[src/rtl/mppt_po_seq.sv]
// mppt_po_seq: perturb-and-observe MPPT iteration sequencer.
// Settles, triggers the ADC, strobes the power datapath and steps the duty.
//
// Ports:
//   clk, rst          clock, synchronous active-high reset
//   run               tracking enable (level)
//   adc_valid         ADC conversion done pulse
//   pot_act, pot_ant  current / previous power (12-bit unsigned)
//   adc_start         ADC trigger pulse
//   en[3:0]           one-hot datapath strobes (mult, latch, compare, update)
//   duty              PWM duty command
//   busy              high whenever not idle
//   fault             sticky ADC timeout flag
//
// Optional: define MPPT_SEQ_TIMEOUT_EN to add the ADC watchdog and ERROR state.
module mppt_po_seq #(
   parameter int DUTY_W     = 8,
   parameter int DUTY_INIT  = 128,
   parameter int DUTY_MIN   = 16,
   parameter int DUTY_MAX   = 240,
   parameter int STEP       = 4,
   parameter int SETTLE_CYC = 1000,
   parameter int TIMEOUT    = 4096
) (
   input  logic              clk,
   input  logic              rst,
   input  logic              run,
   input  logic              adc_valid,
   input  logic [11:0]       pot_act,
   input  logic [11:0]       pot_ant,
   output logic              adc_start,
   output logic [3:0]        en,
   output logic [DUTY_W-1:0] duty,
   output logic              busy,
   output logic              fault
);

   typedef enum logic [2:0] {
      IDLE,
      SETTLE,
      SAMPLE,
      MULT,
      LATCH,
      COMPARE,
      UPDATE
`ifdef MPPT_SEQ_TIMEOUT_EN
      , ERROR
`endif
   } state_t;

   localparam int WW    = DUTY_W + 1;
   localparam int CNT_W = (SETTLE_CYC > 1) ? $clog2(SETTLE_CYC) : 1;

   localparam logic [CNT_W-1:0]  CNT_LAST = CNT_W'(SETTLE_CYC - 1);
   localparam logic [WW-1:0]     STEP_W   = WW'(STEP);
   localparam logic [WW-1:0]     MAX_W    = WW'(DUTY_MAX);
   localparam logic [WW-1:0]     LO_W     = WW'(DUTY_MIN + STEP);
   localparam logic [DUTY_W-1:0] D_MAX    = DUTY_W'(DUTY_MAX);
   localparam logic [DUTY_W-1:0] D_MIN    = DUTY_W'(DUTY_MIN);
   localparam logic [DUTY_W-1:0] D_INIT   = DUTY_W'(DUTY_INIT);

   state_t             state_q, state_d;
   logic [CNT_W-1:0]   cnt_q, cnt_d;
   logic [DUTY_W-1:0]  duty_q, duty_d;
   logic               dir_q, dir_d;
   logic               first_q, first_d;
   logic               smp_q;
   logic [3:0]         en_c;
   logic               start_c;
   logic               accept;
   logic [WW-1:0]      up, dn;

`ifdef MPPT_SEQ_TIMEOUT_EN
   localparam int TMO_W = (TIMEOUT > 1) ? $clog2(TIMEOUT) : 1;
   localparam logic [TMO_W-1:0] TMO_LAST = TMO_W'(TIMEOUT - 1);

   logic [TMO_W-1:0] tcnt_q, tcnt_d;
   logic             fault_q;
`endif

   // adc_start only on the first SAMPLE cycle; a valid in that cycle is
   // stale (belongs to no trigger of ours) and is ignored.
   assign start_c = (state_q == SAMPLE) && !smp_q;
   assign accept  = (state_q == SAMPLE) && adc_valid && !start_c;

   // One extra bit so +STEP / -STEP never wraps before clamping.
   assign up = {1'b0, duty_q} + STEP_W;
   assign dn = {1'b0, duty_q} - STEP_W;

   always_comb begin
      state_d = state_q;
      cnt_d   = cnt_q;
      duty_d  = duty_q;
      dir_d   = dir_q;
      first_d = first_q;
      en_c    = 4'b0000;
`ifdef MPPT_SEQ_TIMEOUT_EN
      tcnt_d  = '0;
`endif
      case (state_q)
         IDLE: begin
            if (run) begin
               state_d = SETTLE;
               first_d = 1'b1;
               cnt_d   = '0;
            end
         end
         SETTLE: begin
            if (cnt_q == CNT_LAST) begin
               cnt_d   = '0;
               state_d = SAMPLE;
            end else begin
               cnt_d = cnt_q + 1'b1;
            end
         end
         SAMPLE: begin
            if (accept) begin
               state_d = MULT;
            end
`ifdef MPPT_SEQ_TIMEOUT_EN
            else if (tcnt_q == TMO_LAST) begin
               state_d = ERROR;
            end else begin
               tcnt_d = tcnt_q + 1'b1;
            end
`endif
         end
         MULT: begin
            en_c    = 4'b0001;
            state_d = LATCH;
         end
         LATCH: begin
            en_c    = 4'b0010;
            state_d = COMPARE;
         end
         COMPARE: begin
            en_c    = 4'b0100;
            state_d = UPDATE;
            if (first_q) begin
               first_d = 1'b0;
            end else if (pot_act < pot_ant) begin
               dir_d = ~dir_q;
            end
         end
         UPDATE: begin
            en_c    = 4'b1000;
            state_d = run ? SETTLE : IDLE;
            // Hitting a clamp reverses direction so the next step backs off.
            if (dir_q) begin
               if (up >= MAX_W) begin
                  duty_d = D_MAX;
                  dir_d  = 1'b0;
               end else begin
                  duty_d = up[DUTY_W-1:0];
               end
            end else begin
               if ({1'b0, duty_q} <= LO_W) begin
                  duty_d = D_MIN;
                  dir_d  = 1'b1;
               end else begin
                  duty_d = dn[DUTY_W-1:0];
               end
            end
         end
`ifdef MPPT_SEQ_TIMEOUT_EN
         ERROR: begin
            state_d = ERROR;
         end
`endif
         default: begin
            state_d = IDLE;
         end
      endcase
   end

   always_ff @(posedge clk) begin
      if (rst) begin
         state_q <= IDLE;
         cnt_q   <= '0;
         duty_q  <= D_INIT;
         dir_q   <= 1'b1;
         first_q <= 1'b1;
         smp_q   <= 1'b0;
      end else begin
         state_q <= state_d;
         cnt_q   <= cnt_d;
         duty_q  <= duty_d;
         dir_q   <= dir_d;
         first_q <= first_d;
         smp_q   <= (state_q == SAMPLE);
      end
   end

`ifdef MPPT_SEQ_TIMEOUT_EN
   always_ff @(posedge clk) begin
      if (rst) begin
         tcnt_q  <= '0;
         fault_q <= 1'b0;
      end else begin
         tcnt_q  <= tcnt_d;
         fault_q <= fault_q | (state_d == ERROR);
      end
   end

   assign fault = fault_q;
`else
   assign fault = 1'b0;
`endif

   assign adc_start = start_c;
   assign en        = en_c;
   assign duty      = duty_q;
   assign busy      = (state_q != IDLE);

endmodule

[config.mk]
export PLATFORM = asap7
export DESIGN_NAME = mppt_po_seq
export DESIGN_NICKNAME = d
export VERILOG_FILES = /design/src/rtl/mppt_po_seq.sv
export SDC_FILE = /design/constraint.sdc
export NUM_CORES = 1
export LEC_CHECK = 0
export BUFFER_PORTS_ARGS = -buffer_cell BUFx2_ASAP7_75t_R
export CAP_MARGIN = 20
export CORE_ASPECT_RATIO = 1.2
export CORE_MARGIN = 2
export CORE_UTILIZATION = 40
export CORNER = BC
export DETAILED_ROUTE_END_ITERATION = 6
export PLACE_DENSITY_LB_ADDON = 0.08
export SLEW_MARGIN = 0
export SYNTH_ARGS = -nofsm -noshare
export SYNTH_HDL_FRONTEND = slang
export SYNTH_SLANG_ARGS = --single-unit
[constraint.sdc]
# times in ps, capacitances in fF
create_clock -name clk -period 610 [get_ports clk]
set_clock_uncertainty 20 [all_clocks]
set_input_delay 122 -clock clk [delete_from_list [all_inputs] [get_ports clk]]
set_output_delay 122 -clock clk [all_outputs]
set_load 5 [all_outputs]
[asap7_excerpts/config.mk]
# From asap7/config.mk (excerpt)
# The design's config.mk overrides what is set with ?=.
export DONT_USE_CELLS          = *x1p*_ASAP7* *xp*_ASAP7*
export DONT_USE_CELLS          += SDF* ICG*
export IO_PLACER_H             ?= M4
export IO_PLACER_V             ?= M5
export PLACE_DENSITY ?= 0.60
export MIN_ROUTING_LAYER       ?= M2
export MIN_CLK_ROUTING_LAYER   ?= M4
export MAX_ROUTING_LAYER       ?= M7
[asap7_excerpts/tech.lef]
# From asap7/lef/asap7_tech_1x_201209.lef (excerpt)
LAYER M2
  TYPE ROUTING ;
  DIRECTION HORIZONTAL ;
  WIDTH 0.018 ;
  PITCH 0.045 0.036 ;
END M2
LAYER M3
  TYPE ROUTING ;
  DIRECTION VERTICAL ;
  PITCH 0.036 ;
  WIDTH 0.018 ;
END M3
LAYER M4
  TYPE ROUTING ;
  DIRECTION HORIZONTAL ;
  PITCH 0.048 ;
  WIDTH 0.024 ;
END M4
LAYER M5
  TYPE ROUTING ;
  DIRECTION VERTICAL ;
  PITCH 0.048 ;
  WIDTH 0.024 ;
END M5
LAYER M6
  TYPE ROUTING ;
  DIRECTION HORIZONTAL ;
  PITCH 0.064 ;
  WIDTH 0.032 ;
END M6
LAYER M7
  TYPE ROUTING ;
  DIRECTION VERTICAL ;
  PITCH 0.064 ;
  WIDTH 0.032 ;
  TYPE ROUTING ;
  DIRECTION VERTICAL ;
END M7
# From asap7/lef/asap7sc7p5t_28_R_1x_220121a.lef (excerpt)
SITE asap7sc7p5t
  CLASS CORE ;
  SIZE 0.054 BY 0.270 ;
END asap7sc7p5t
[asap7_excerpts/setRC.tcl]
# From asap7/setRC.tcl (excerpt)
# Resistance in kohm and capacitance in fF, per um of wire. Final timing uses extracted values instead.
set_layer_rc -layer M2 -resistance 4.62311E-02 -capacitance 1.84542E-01
set_layer_rc -layer M3 -resistance 3.63251E-02 -capacitance 1.53955E-01
set_layer_rc -layer M4 -resistance 2.03083E-02 -capacitance 1.89434E-01
set_layer_rc -layer M5 -resistance 1.93005E-02 -capacitance 1.71593E-01
set_layer_rc -layer M6 -resistance 1.18619E-02 -capacitance 1.76146E-01
set_layer_rc -layer M7 -resistance 1.25311E-02 -capacitance 1.47030E-01
set_wire_rc -signal -resistance 3.23151E-02 -capacitance 1.73323E-01
set_wire_rc -clock -resistance 5.13971E-02 -capacitance 1.44549E-01
[asap7_excerpts/cells.lib]
/* Parts of the Liberty data used for synthesis and timing (excerpt, values as in the source).
   Cells: for some kinds of gate, the type with the most total area after synthesis (run 1). Some
   cells of the worst setup path after layout (run 1) are included. Delay tables are given for some
   arcs of that path, cut to the rows and columns near its slews and loads. The other tables are
   samples, cut to their first index points. Units and nominal conditions, the same in each file,
   are given once. Everything else is left out. */
/* asap7/lib/NLDM/asap7sc7p5t_AO_RVT_FF_nldm_211120.lib.gz */
library (asap7sc7p5t_AO_RVT_FF_nldm_211120) {
  delay_model : table_lookup;
  capacitive_load_unit (1,ff);
  leakage_power_unit : "1pW";
  time_unit : "1ps";
  voltage_unit : "1V";
  input_threshold_pct_fall : 50;
  input_threshold_pct_rise : 50;
  nom_temperature : 0;
  nom_voltage : 0.77;
  output_threshold_pct_fall : 50;
  output_threshold_pct_rise : 50;
  slew_lower_threshold_pct_fall : 10;
  slew_lower_threshold_pct_rise : 10;
  slew_upper_threshold_pct_fall : 90;
  slew_upper_threshold_pct_rise : 90;
  operating_conditions (PVT_0P77V_0C) {
    process : 1;
    temperature : 0;
    voltage : 0.77;
  }
  cell (AO21x1_ASAP7_75t_R) {
    area : 0.08748;
    leakage_power () {
      value : 82.0151;
    }
    pin (Y) {
      direction : output;
      function : "(A1 * A2) + (B)";
    }
    pin (A1) {
      direction : input;
      capacitance : 0.620008;
    }
    pin (A2) {
      direction : input;
      capacitance : 0.634173;
    }
    pin (B) {
      direction : input;
      capacitance : 0.634463;
    }
  }
}
/* asap7/lib/NLDM/asap7sc7p5t_INVBUF_RVT_FF_nldm_220122.lib.gz */
library (asap7sc7p5t_INVBUF_RVT_FF_nldm_211120) {
  lu_table_template (delay_template_7x7_x1) {
    variable_1 : input_net_transition;
    variable_2 : total_output_net_capacitance;
  }
  cell (BUFx2_ASAP7_75t_R) {
    area : 0.0729;
    pin (Y) {
      direction : output;
      function : "A";
      timing () {
        related_pin : "A";
        timing_sense : positive_unate;
        timing_type : combinational;
        cell_rise (delay_template_7x7_x1) {
          index_1 ("40, 80, 160");
          index_2 ("1.44, 2.88, 5.76");
          values ( \
            "20.8177, 23.184, 27.2907", \
            "25.6039, 28.1015, 32.3042", \
            "31.6728, 34.398, 38.8072" \
          );
        }
      }
    }
    pin (A) {
      direction : input;
      capacitance : 0.577042;
    }
  }
  cell (INVx1_ASAP7_75t_R) {
    area : 0.04374;
    pin (Y) {
      direction : output;
      function : "!A";
      timing () {
        related_pin : "A";
        timing_sense : negative_unate;
        timing_type : combinational;
        cell_rise (delay_template_7x7_x1) {
          index_1 ("20, 40, 80");
          index_2 ("5.76, 11.52");
          values ( \
            "23.6779, 38.7117", \
            "30.6086, 45.8807", \
            "41.2033, 59.6935" \
          );
        }
      }
    }
    pin (A) {
      direction : input;
      capacitance : 0.683716;
    }
  }
  cell (INVx2_ASAP7_75t_R) {
    area : 0.05832;
    pin (Y) {
      direction : output;
      function : "!A";
      timing () {
        related_pin : "A";
        timing_sense : negative_unate;
        timing_type : combinational;
        cell_fall (delay_template_7x7_x1) {
          index_1 ("10, 20, 40");
          index_2 ("2.88, 5.76, 11.52");
          values ( \
            "7.70026, 11.1566, 17.8942", \
            "9.84565, 14.151, 21.0103", \
            "12.6278, 18.3764, 26.9845" \
          );
        }
      }
    }
    pin (A) {
      direction : input;
      capacitance : 1.32045;
    }
  }
}
/* asap7/lib/NLDM/asap7sc7p5t_OA_RVT_FF_nldm_211120.lib.gz */
library (asap7sc7p5t_OA_RVT_FF_nldm_211120) {
  cell (OA21x2_ASAP7_75t_R) {
    area : 0.10206;
    leakage_power () {
      value : 118.393;
    }
    pin (Y) {
      direction : output;
      function : "(A1 * B) + (A2 * B)";
    }
    pin (A1) {
      direction : input;
      capacitance : 0.618357;
    }
    pin (A2) {
      direction : input;
      capacitance : 0.64849;
    }
    pin (B) {
      direction : input;
      capacitance : 0.636321;
    }
  }
}
/* asap7/lib/NLDM/asap7sc7p5t_SIMPLE_RVT_FF_nldm_211120.lib.gz */
library (asap7sc7p5t_SIMPLE_RVT_FF_nldm_250407) {
  lu_table_template (delay_template_7x7) {
    variable_1 : input_net_transition;
    variable_2 : total_output_net_capacitance;
  }
  power_lut_template (power_template_7x7) {
    variable_1 : input_transition_time;
    variable_2 : total_output_net_capacitance;
  }
  cell (AND3x1_ASAP7_75t_R) {
    area : 0.08748;
    cell_leakage_power : 64.4823;
    leakage_power () {
      value : 64.4823;
    }
    pin (Y) {
      direction : output;
      function : "(A * B * C)";
      internal_power () {
        related_pin : "C";
        rise_power (power_template_7x7) {
          index_1 ("5, 10, 20");
          index_2 ("0.72, 1.44");
          values ( \
            "0.362125, 0.371959", \
            "0.351447, 0.361175", \
            "0.34154, 0.347904" \
          );
        }
      }
    }
    pin (A) {
      direction : input;
      capacitance : 0.653322;
    }
    pin (B) {
      direction : input;
      capacitance : 0.612447;
    }
    pin (C) {
      direction : input;
      capacitance : 0.645417;
    }
  }
  cell (OR3x1_ASAP7_75t_R) {
    area : 0.08748;
    pin (Y) {
      direction : output;
      function : "(A) + (B) + (C)";
      timing () {
        related_pin : "B";
        timing_sense : positive_unate;
        timing_type : combinational;
        cell_fall (delay_template_7x7) {
          index_1 ("20, 40");
          index_2 ("2.88, 5.76");
          values ( \
            "29.2927, 36.6892", \
            "33.0291, 40.5594" \
          );
        }
      }
    }
    pin (A) {
      direction : input;
      capacitance : 0.653695;
    }
    pin (B) {
      direction : input;
      capacitance : 0.613187;
    }
    pin (C) {
      direction : input;
      capacitance : 0.646268;
    }
  }
}
/* asap7/lib/NLDM/asap7sc7p5t_SEQ_RVT_FF_nldm_220123.lib */
library (asap7sc7p5t_SEQ_RVT_FF_nldm_220123) {
  lu_table_template (delay_template_7x7) {
    variable_1 : input_net_transition;
    variable_2 : total_output_net_capacitance;
  }
  power_lut_template (passive_power_template_7x1) {
    variable_1 : input_transition_time;
  }
  cell (DFFHQNx1_ASAP7_75t_R) {
    area : 0.2916;
    leakage_power () {
      value : 150.698;
    }
    pin (QN) {
      direction : output;
      function : "IQN";
      timing () {
        related_pin : "CLK";
        timing_sense : non_unate;
        timing_type : rising_edge;
        cell_rise (delay_template_7x7) {
          index_1 ("20, 40");
          index_2 ("2.88, 5.76, 11.52");
          values ( \
            "46.6707, 55.7888, 71.7458", \
            "50.3807, 59.4977, 75.4545" \
          );
        }
      }
    }
    pin (CLK) {
      direction : input;
      capacitance : 0.52201;
      internal_power () {
        when : "(!D * !QN)";
        fall_power (passive_power_template_7x1) {
          index_1 ("5, 10, 20");
          values ( \
            "0.729938, 0.724046, 0.718802" \
          );
        }
      }
    }
    pin (D) {
      direction : input;
      capacitance : 0.62135;
    }
    ff (IQN,IQNN) {
      clocked_on : "CLK";
      next_state : "!D";
    }
  }
}
# [After elaboration in Yosys (flattened, before gate mapping)]
# Cells that the tools add are included.
[word_totals] register_bits=24 in_bits=28 output_inout_bits=15 elab_cells=59
[classes] addsub=3 magnitude_cmp=3 eq_ne=12 muxes=20 n_bitwise=1 reduce_logical=14
[op_table] op="$mux W8" count=3
[op_table] op="$pmux W3 S7" count=1
[op_table] op="$mux W10" count=2
[op_table] op="$pmux W10 S2" count=1
[op_table] op="$pmux W4 S4" count=1
[op_table] op="$lt A12 B12 Y1" count=1
[op_table] op="$add A10 B1 Y10 const B" count=1
[op_table] op="$eq A10 B10 Y1 const B" count=1
[op_table] op="$ne A2 B2 Y1 const B" count=5
[op_table] op="$add A8 B3 Y9 const B" count=1
[op_table] op="$eq A3 B3 Y1 const B" count=3
[op_table] op="$ge A9 B8 Y1 const B" count=1
[op_table] op="$mux W3" count=3
[op_table] op="$le A8 B5 Y1 const B" count=1
[op_table] op="$sub A8 B3 Y8 const B" count=1
[op_table] op="$mux W1" count=7
[op_table] op="$eq A3 B2 Y1 const B" count=2
[op_table] op="$reduce_and A3 Y1" count=2
[op_table] op="$reduce_bool A2 Y1" count=3
[op_table] op="$pmux W1 S2" count=2
[op_table] op="$reduce_and A2 Y1" count=2
[op_table] op="$eq A3 B1 Y1 const B" count=1
[op_table] op="$logic_and A1 B1 Y1" count=3
[op_table] op="$logic_not A3 Y1" count=1
[op_table] op="other kinds (3)" count=4

# [Longest topological paths before layout]
# Gate-level depths: netlist (run 1).
[logic_depth] ltp_word=6 mapped_depth=9

# [Worst setup path before layout (run 1)]
# OpenSTA, ideal clock, no wires.
[synth_timing] kind="input port to flip-flop" start="in run" end="reg cnt_q[9]" setup_time_ps=14.9 arrival_ps=260.4 t_required_ps=575.1 setup_slack_ps=314.6 path_stages=6 path_cell_list="OAI21x1 > OR4x1 > OR3x1 > OR3x1 > XOR2x2 > AND2x4"
[synth_via] elab_chain_cells=2
[synth_rtl] element="start, declared" line="27" source="input logic run,"
[synth_rtl] element="$ne A2 B2 Y1 (no line)"
[synth_rtl] element="$reduce_and A2 Y1 (no line)"
[synth_rtl] element="end signal, assigned" line="186" source="cnt_q <= cnt_d;"
[synth_rtl] element="end, declared" line="63" source="logic [CNT_W-1:0] cnt_q, cnt_d;"
# Every way passes these cells.
# A chain may end at the register's enable or synchronous reset.

# [Final worst setup path (run 1)]
[layout_timing] start="reg state_q[0]" end="out en[3]"
[layout_via] elab_chain_cells=2 word_cells_on_any_way=5 cone_classes="eq/ne (4); mux (1)"
[layout_rtl] element="start, declared" line="62" source="state_t state_q, state_d;"
[layout_rtl] element="start signal, assigned" line="185" source="state_q <= state_d;"
[layout_rtl] element="$eq A3 B3 Y1 or $eq A3 B2 Y1 (tied branches)" line="100" source="case (state_q)"
[layout_rtl] element="$pmux W4 S4 (*)" line="100"
[layout_rtl] element="end, declared" line="32" source="output logic [3:0] en,"
# Every way passes the cells marked *; elsewhere a longest branch is shown, timed or not.

# [Cells and area after synthesis (run 1), for the excerpt's cell types]
[synth_cell_usage] cell="DFFHQNx1" count=22 area_um2=6.415
[synth_cell_usage] cell="AND3x1" count=22 area_um2=1.925
[synth_cell_usage] cell="OA21x2" count=14 area_um2=1.429
[synth_cell_usage] cell="AO21x1" count=14 area_um2=1.225
[synth_cell_usage] cell="INVx1" count=27 area_um2=1.181
[synth_cell_usage] cell="OR3x1" count=10 area_um2=0.875
[synth_cell_usage] cell="BUFx2" count=5 area_um2=0.364
[synth_cell_usage] cell="INVx2" count=1 area_um2=0.058
[synth_cell_usage] cell="other types (24)" count=85 area_um2=9.448
[synth_cell_usage] cell="total" count=200 area_um2=22.920

# [Worst setup path after layout (run 1), arc by arc]
# Loads are pin plus wire capacitance. Wire resistance can move a delay away from a plain table lookup.
[layout_launch] kind="flip-flop to output port" launch_clk_at_ps=34.7
[layout_arcs] cell="DFFHQNx1" pins="CLK -> QN" edges="rise -> rise" wire_delay_in_ps=0.0 input_transition_ps=26.8 fanout=4 load_cap_fF=3.87 arc_delay_ps=51.0 out_arrival_ps=85.6
[layout_arcs] cell="INVx2" pins="A -> Y" edges="rise -> fall" wire_delay_in_ps=0.2 input_transition_ps=32.2 fanout=8 load_cap_fF=6.73 arc_delay_ps=17.9 out_arrival_ps=103.8
[layout_arcs] cell="OR3x1" pins="B -> Y" edges="fall -> fall" wire_delay_in_ps=0.3 input_transition_ps=23.9 fanout=7 load_cap_fF=4.71 arc_delay_ps=34.3 out_arrival_ps=138.3
[layout_arcs] cell="INVx1" pins="A -> Y" edges="fall -> rise" wire_delay_in_ps=0.6 input_transition_ps=30.3 fanout=11 load_cap_fF=9.65 arc_delay_ps=36.1 out_arrival_ps=175.1
[layout_arcs] cell="BUFx2" pins="A -> Y" edges="rise -> rise" wire_delay_in_ps=3.2 input_transition_ps=65.4 fanout=1 load_cap_fF=5.16 arc_delay_ps=29.3 out_arrival_ps=207.6
[layout_capture] arrival_ps=208.2 t_required_ps=468.0 setup_slack_ps=259.8

==> results of run 1 <==
## synthesized netlist by cell type (3+ instances only)
| master | count |
|---|---|
| OAI21x1 | 4 |
| AO21x1 | 14 |
| OR3x1 | 10 |
| BUFx2 | 5 |
| NAND2x1 | 13 |
| OR4x1 | 4 |
| OR2x2 | 7 |
| AOI21x1 | 5 |
| INVx1 | 27 |
| OA211x2 | 6 |
| AND2x2 | 15 |
| AND3x1 | 22 |
| DFFHQNx1 | 22 |
| AO221x1 | 3 |
| OA21x2 | 14 |
| XNOR2x2 | 7 |
## per-stage QoR
step           hold slack (ps)  total power, µW  std cells  utilization [%]
4_1_cts                  16.27            114.1        297            49.00
6_report                 16.45            113.2        297            49.00
3_5_place_dp             15.25            92.77        294            48.61
2_1_floorplan            13.87            85.22        202                -
5_1_grt                  17.68            116.7        297            49.00
3_3_place_gp             15.36            92.77        294            48.61
## how the worst max path moves through the flow
| stage | end | from | slack [ps] | depth (start not counted) |
|---|---|---|---|---|
| 2_1_floorplan | cnt_q[9] | run | 315 | 6 |
| 3_3_place_gp | cnt_q[9] | run | 294 | 7 |
| 3_5_place_dp | cnt_q[9] | run | 293 | 7 |
| 4_1_cts | en[3] | state_q[0] | 259 | 4 |
| 5_1_grt | en[3] | state_q[0] | 251 | 4 |
| 6_report | en[3] | state_q[0] | 260 | 4 |
## state kept, by name (all words and copies together), names as in the netlist
| register | count |
|---|---|
| first_q | 1 |
| cnt_q | 10 |
| state_q | 3 |
| dir_q | 1 |
| smp_q | 1 |
| duty | 6 |
## where the power goes
group | switching [µW] | leakage [µW] | internal, µW
clock network | 16.1 | 0.000130 | 6.77
logic | 15.9 | 0.0137 | 15.7
registers | 2.24 | 0.00350 | 56.5
## logic make-up after synthesis
family,count (synthesis),synth area share [%]
DFF,22,27.99
AOI/OAI and AO/OA,55,26.84
buffers and inverters,35,8.015
xor gates and xnor gates,8,5.598
and+or+nand+nor,78,30.79
adders and majority gates,1,0.5725
other,1,0.1908
## final cells by class
type / count / area [µm²]
multi-input combinational: 142 / 14.62
fill: 316 / 28.33
clock buffer: 3 / 0.2187
tap: 60 / 1.750
sequential: 22 / 6.415
timing repair buffer: 39 / 2.843
tie: 3 / 0.1312
inverter: 28 / 1.239
## layer usage
layer	share of wire, %	vias to the layer above
M5	7.4	0
M7	0	-
M6	0	0
M2	35	913
M3	50	71
M1	-	760
M4	7.9	29
## critical path: stages, from the launching register on
cell      delay (ps)
DFFHQNx1          51
INVx2             18
OR3x1             34
INVx1             36
BUFx2             29
==> flow_metrics.py, run 1 <==
metrics = {
    "global_routing": {
        "grtUsagem4_pct": 1.588,
        "grt_pass1_vias": 1810,
        "m2_usage_pct": 7.205,
        "grt_max_degree": 12,
        "top_usage_layer": "M3",
        "grt_pass1_wl_um": 767,
        "global_route.usage.m3_pct": 9.296,
        "grtUsageTotal_pct": 4.198,
        "grt_overflow": 0,
    },
    "drt": {
        "routed-wl-m3_um": 228,
        "dr.pass1.iters": 2,
        "drcViolationCount": 0,
        "drt-total-wl_um": 457,
        "drtIter0Drc": 41,
        "vias": 1773,
        "vias_per_cell": 5.970,
        "wirelength_m2_um": 158,
        "drtAntennaViolNets": 0,
        "wl_per_cell_um": 1.539,
        "dr_wl_m4_um": 36,
    },
    "clock_network": {
        "clock_latency_ps": 35,
        "tritoncts": "built",
        "holdBufCountCts": 0,
        "clock_sinks": 22,
        "cts_root_buffer": "BUFx2",
        "cts_max_level": 1,
        "clk_transition_reported_paths_ps": 27,
        "cts_buffers": 3,
        "clockBufferDepth": 2,
        "cts_setup_buffers": 0,
        "cts-resized-gates": 0,
    },
    "synth": {
        "async_flop_share_pct": 0,
        "yosysWarnings": 1,
        "synth_flop_cell": "DFFHQNx1",
        "avgSynthCellArea_um2": 0.1146,
        "syn_area_um2": 22.92,
        "netlist-cell-type-count": 32,
        "yosys.area.top_type": "DFFHQNx1",
        "netlist_top_cells_area": "DFFHQNx1 (28%), AND3x1 (8.4%), OA21x2 (6.2%)",
        "yosysSeqAreaShare_pct": 27.99,
        "yosys.area.top_type_share_pct": 27.99,
        "ys_ff_latch": 22,
        "syn_inst": 200,
    },
    "floorplanning": {
        "core_area_um2": 55.55,
        "die_h_um": 12.29,
        "row_count": 30,
        "pin_count": 43,
        "start_util_pct": 41.26,
        "die_w_um": 10.91,
        "dieArea_um2": 134.1,
    },
    "sta": {
        "finalCritPeriodShare_pct": 57.41,
        "worst_slew_pin_slew_ps": 65.42,
        "fin_crit_ps": 350.2,
        "setup_tns_ps": 0,
        "setup_viol": 0,
        "drv_slew": 0,
        "max_freq_mhz": 2855,
        "max-slew-margin-rel_pct": 79.56,
        "hold_violations": 0,
        "fin_ws_ps": 259.8,
        "rsz0062_at_grt": "false",
    },
    "critical_path": {
        "worstPathMaxFanout": 11,
        "end_kind": "output port",
        "r2r_start": "state_q[1]",
        "criticalPathCategory": "reg2out",
        "critPathLaunchType": "register",
        "reg2reg_slack_ps": 352,
        "r2r_cells": 7,
        "cp.arrival_ps": 208,
        "required_ps": 468,
        "r2r_end": "cnt_q[9]",
    },
    "finish": {
        "antenna_cells": 0,
        "final_common_cell": "BUFx2",
        "final_cell_mix": "BUFx2 (42), INVx1 (27), AND3x1 (22), DFFHQNx1 (22), AND2x2 (15)",
        "syn2layout_area_growth_pct": 18.76,
        "drive_gt1_share_pct": 41.35,
        "final_area_um2": 27.22,
        "final_nets": 267,
    },
    "power_and_ir_drop": {
        "leakage_uw": 0.01733,
        "p_per_area_nw_per_um2": 4160,
        "peakVddDrop_v": 0.001001,
    },
    "place": {
        "placed_area_um2": 27.00,
        "port_buffers": 39,
        "gp_congestion": 0.5305,
        "dp_slack_ps": 292.8,
        "dp.final_hpwl_um": 388.5,
    },
    "min_path": {
        "min_path_cells": 1,
        "worstHoldEndpoint": "first_q",
        "hp-class": "reg2reg",
        "hold_path_startpoint": "first_q",
    },
    "status": {
        "status": "completed",
    },
    "run": {
        "cap_violations": 0,
    },
}
Note: power is estimated with default switching activity, not from simulation.
==> run 2: changes to the inputs <==
clock period = 300 ps   (was 610 ps; I/O delays follow)
==> flow_metrics.py, run 2 (synthesis gave the netlist of run 1 again) <==
metrics = {
    "power_and_ir_drop": {
        "p_per_area_nw_per_um2": 8433,
        "p_sw_uw": 69.71,
        "peakVddDrop_v": 0.001667,
        "p_int_uw": 160.6,
        "leakage_uw": 0.01743,
        "pwr-share-seq_pct": 51.9,
        "clock_power_share_pct": 20.2,
        "swShare_pct": 30.27,
        "p_comb_share_pct": 27.9,
    },
    "critical_path": {
        "slowest_stage": "DFFHQNx1",
        "required_ps": 220,
        "path_buf_inv": 4,
        "r2r_cells": 7,
        "cp_top_family": "buffers and inverters",
        "reg2reg_slack_ps": 44,
        "critPathLaunchType": "register",
        "max_stage_delay_ps": 51,
        "r2r_end": "cnt_q[9]",
        "worstPathMaxFanout": 8,
        "r2r_start": "state_q[1]",
        "cp.arrival_ps": 210,
        "path_cells": "INVx2 > OR3x1 > INVx1 > BUFx3 > BUFx2",
        "end_kind": "output port",
        "criticalPathCategory": "reg2out",
    },
    "clock_network": {
        "cts_root_buffer": "BUFx2",
        "tritoncts": "built",
        "clock_sinks": 22,
        "cts_setup_buffers": 0,
        "cts_buffers": 3,
        "cts-resized-gates": 0,
        "clk_transition_reported_paths_ps": 27,
        "cts_max_level": 1,
        "clock_latency_ps": 35,
        "clockBufferDepth": 2,
        "holdBufCountCts": 0,
    },
    "drt": {
        "vias": 1794,
        "wl_per_cell_um": 1.547,
        "wirelength_m2_um": 161,
        "dr_wl_m4_um": 38,
        "dr.pass1.iters": 4,
        "drt-total-wl_um": 461,
        "vias_per_cell": 6.020,
        "routed-wl-m3_um": 231,
        "drtAntennaViolNets": 0,
        "drtIter0Drc": 16,
        "drcViolationCount": 0,
    },
    "min_path": {
        "hp-class": "reg2reg",
        "min_path_cells": 1,
        "worstHoldEndpoint": "first_q",
        "hold_path_startpoint": "first_q",
    },
    "finish": {
        "syn2layout_area_growth_pct": 19.15,
        "fill_cells": 324,
        "final_cell_count_no_fill": 298,
        "final_nets": 268,
        "antenna_cells": 0,
        "regMostFlops": "cnt_q",
        "final_common_cell": "BUFx2",
        "final_area_um2": 27.31,
        "largest_reg_flops": 10,
        "final_cell_mix": "BUFx2 (42), INVx1 (27), AND3x1 (22), DFFHQNx1 (22), AND2x2 (15)",
        "drive_gt1_share_pct": 41.60,
    },
    "run": {
        "cap_violations": 0,
    },
    "status": {
        "status": "completed",
    },
    "place": {
        "placed_area_um2": 27.09,
        "dp.final_hpwl_um": 383.8,
        "placed_cells": 295,
        "dp_slack_ps": 41.51,
        "gp_congestion": 0.5259,
        "port_buffers": 39,
    },
    "sta": {
        "max-slew-margin-rel_pct": 80.84,
        "hold_violations": 0,
        "finalCritPeriodShare_pct": 96.51,
        "max_freq_mhz": 3454,
        "setup_tns_ps": 0,
        "worst_slew_pin_slew_ps": 61.30,
        "rsz0062_at_grt": "false",
        "setup_viol": 0,
        "drv_slew": 0,
        "fin_ws_ps": 10.46,
        "fin_crit_ps": 289.5,
        "hold_slack_ps": 16.96,
    },
    "floorplanning": {
        "core_area_um2": 55.55,
        "row_count": 30,
        "die_h_um": 12.29,
        "start_util_pct": 41.26,
        "pin_count": 43,
        "dieArea_um2": 134.1,
        "die_w_um": 10.91,
    },
    "global_routing": {
        "grt_max_degree": 12,
        "grtUsagem4_pct": 1.882,
        "top_usage_layer": "M3",
        "grtUsageTotal_pct": 4.158,
        "grt_pass1_vias": 1722,
        "grt_overflow": 0,
        "m2_usage_pct": 7.364,
        "grt_pass1_wl_um": 758,
        "global_route.usage.m3_pct": 8.840,
    },
}
[run 2: worst max-delay path by stage]
stage / startpoint / to / depth (start not counted)
after floorplan: state_q[2] / cnt_q[9] / 7
after global placement: state_q[1] / cnt_q[9] / 7
after detailed placement: state_q[1] / cnt_q[9] / 7
after CTS: state_q[0] / en[3] / 5
after global routing: state_q[0] / en[3] / 5
final: state_q[0] / en[3] / 5
[run 2: worst register-to-register path, stage by stage, from the launching register on]
cell      delay, ps
DFFHQNx1         62
AND2x4           22
OAI21x1          14
OR4x1            37
OR3x1            31
OR3x1            27
XOR2x2           26
AND2x4           13
[run 2: layout make-up]
cell class / count / area, µm² / area share, %
Sequential cell: 22 / 6.415 / 23.49
Tie cell: 3 / 0.1312 / 0.4805
Multi-Input combinational cell: 142 / 14.62 / 53.55
Inverter: 28 / 1.239 / 4.538
Clock buffer: 3 / 0.2187 / 0.8009
Timing Repair Buffer: 40 / 2.931 / 10.73
Tap cell: 60 / 1.750 / 6.407
[run 2: per-layer routing]
layer / up-vias / share of wire [%]
M7: - / 0
M6: 0 / 0
M5: 0 / 6.5
M4: 27 / 8.2
M3: 65 / 50
M2: 940 / 35
M1: 762 / -
[run 2: stage by stage]
stage                     util [%]  total power [µW]
after global placement       48.77             188.7
after CTS                    49.16             231.6
after global routing         49.16             237.0
after floorplan                  -             173.3
final                        49.16             230.3
after detailed placement     48.77             188.6
[run 2: power groups by stage]
stage | clock, µW | combinational [µW] | sequential [µW]
after floorplan | 0 | 50.8 | 122
after global placement | 0 | 64.6 | 124
after detailed placement | 0 | 64.6 | 124
after CTS | 47.5 | 64.6 | 119
after global routing | 49.9 | 67.3 | 120
final | 46.5 | 64.2 | 120
==> run 3: changes to the inputs <==
CELL_PAD_IN_SITES_DETAIL_PLACEMENT = 0   (was not set)
CELL_PAD_IN_SITES_GLOBAL_PLACEMENT = 1   (was not set)
CORE_UTILIZATION = 37   (was 40)
SETUP_SLACK_MARGIN = 5.0   (was not set)
==> flow_metrics.py, run 3 (synthesis gave the netlist of run 1 again) <==
metrics = {
    "status": {
        "status": "completed",
    },
    "finish": {
        "final_cell_mix": "BUFx2 (42), INVx1 (27), AND3x1 (22), DFFHQNx1 (22), AND2x2 (15)",
        "largest_reg_flops": 10,
        "regMostFlops": "cnt_q",
        "antenna_cells": 0,
        "drive_gt1_share_pct": 41.84,
        "final_nets": 269,
        "syn2layout_area_growth_pct": 19.78,
        "final_common_cell": "BUFx2",
    },
    "sta": {
        "rsz0062_at_grt": "false",
        "drv_slew": 0,
        "fin_ws_ps": 24.12,
        "setup_viol": 0,
        "setup_tns_ps": 0,
        "finalCritPeriodShare_pct": 91.96,
        "fin_crit_ps": 275.9,
        "max_freq_mhz": 3625,
        "worst_slew_pin_slew_ps": 62.32,
        "hold_violations": 0,
        "max-slew-margin-rel_pct": 80.52,
    },
    "global_routing": {
        "grt_max_degree": 12,
        "grt_overflow": 0,
        "grtUsageTotal_pct": 4.140,
        "grt_pass1_wl_um": 782,
        "grt_pass1_vias": 1751,
    },
    "critical_path": {
        "worstPathMaxFanout": 8,
        "reg2reg_slack_ps": 43,
        "end_kind": "output port",
        "r2r_start": "state_q[1]",
        "r2r_end": "cnt_q[9]",
        "r2r_cells": 7,
        "critPathLaunchType": "register",
        "critPathLaunch": "state_q[0]",
        "criticalPathCategory": "reg2out",
        "cp.arrival_ps": 196,
        "required_ps": 220,
    },
    "drt": {
        "drtAntennaViolNets": 0,
        "drcViolationCount": 0,
        "vias_per_cell": 5.897,
        "dr.pass1.iters": 3,
        "vias": 1775,
        "wl_per_cell_um": 1.588,
        "drtIter0Drc": 63,
        "drt-total-wl_um": 478,
    },
    "power_and_ir_drop": {
        "p_comb_share_pct": 28.0,
        "swShare_pct": 30.45,
        "peakVddDrop_v": 0.001725,
        "leakage_uw": 0.01758,
        "pwr-share-seq_pct": 51.6,
        "p_sw_uw": 70.40,
        "p_per_area_nw_per_um2": 8422,
        "p_int_uw": 160.8,
        "clock_power_share_pct": 20.3,
    },
    "floorplanning": {
        "row_count": 31,
        "core_area_um2": 59.66,
        "die_w_um": 11.18,
        "dieArea_um2": 141.2,
        "pin_count": 43,
        "start_util_pct": 38.42,
        "die_h_um": 12.62,
    },
    "run": {
        "cap_violations": 0,
    },
    "min_path": {
        "min_path_cells": 1,
        "hold_path_startpoint": "first_q",
        "worstHoldEndpoint": "first_q",
        "hp-class": "reg2reg",
    },
    "clock_network": {
        "cts_root_buffer": "BUFx2",
        "clock_latency_ps": 35,
        "clk_transition_reported_paths_ps": 27,
        "cts-resized-gates": 0,
        "clock_sinks": 22,
        "holdBufCountCts": 0,
        "cts_buffers": 3,
        "cts_max_level": 1,
        "clockBufferDepth": 2,
        "cts_setup_buffers": 0,
        "tritoncts": "built",
    },
    "place": {
        "dp.final_hpwl_um": 399.5,
        "dp_slack_ps": 41.87,
        "gp_congestion": 0.5379,
        "port_buffers": 39,
    },
}
## run 3: power groups by stage
stage	sequential [µW]	combinational [µW]	clock (µW)
floorplan	122	50.8	0
global placement	124	65.3	0
detailed placement	124	65.2	0
CTS	119	65.3	48.4
global route	120	68.1	51.2
finish	119	64.8	47.0
## run 3: how the worst max path moves through the flow
stage          endpoint  slack [ps]  cells past startpoint
2_1_floorplan  cnt_q[9]          54                      7
3_3_place_gp   cnt_q[9]          44                      7
3_5_place_dp   cnt_q[9]          42                      7
4_1_cts           en[3]          22                      4
5_1_grt           en[3]          13                      4
6_report          en[3]          24                      4
## run 3: area by class of cell
type / count / area (µm²)
Fill cell: 329 / 32.21
Multi-Input combinational cell: 142 / 14.62
Tap cell: 62 / 1.808
Tie cell: 3 / 0.1312
Clock buffer: 3 / 0.2187
Sequential cell: 22 / 6.415
Timing Repair Buffer: 41 / 3.018
Inverter: 28 / 1.239
## run 3: per-stage QoR
stage / power (µW) / instance area [µm²] / cells / hold slack, ps / utilization, %
global route: 239.0 / 27.45 / 301 / 16.99 / 46.02
detailed placement: 189.0 / 27.24 / 298 / 15.38 / 45.65
global placement: 189.3 / 27.24 / 298 / 15.09 / 45.65
CTS: 233.1 / 27.45 / 301 / 16.29 / 46.02
floorplan: 173.3 / 23.01 / 202 / 13.87 / -
finish: 231.2 / 27.45 / 301 / 15.94 / 46.02
## run 3: per-layer routing
layer  global-route usage [%]  vias to the layer above  wire, µm
M7                          0                        -         0
M6                          0                        0         0
M5                      2.189                        0        30
M4                      1.977                       30        44
M3                      8.574                       80       236
M2                      7.417                      901       167
M1                          -                      764         -
## run 3: worst max-delay path: stages, from the launching register on
cell,delay [ps]
DFFHQNx1,52
INVx2,18
OR3x1,36
INVx1,26
BUFx2,26
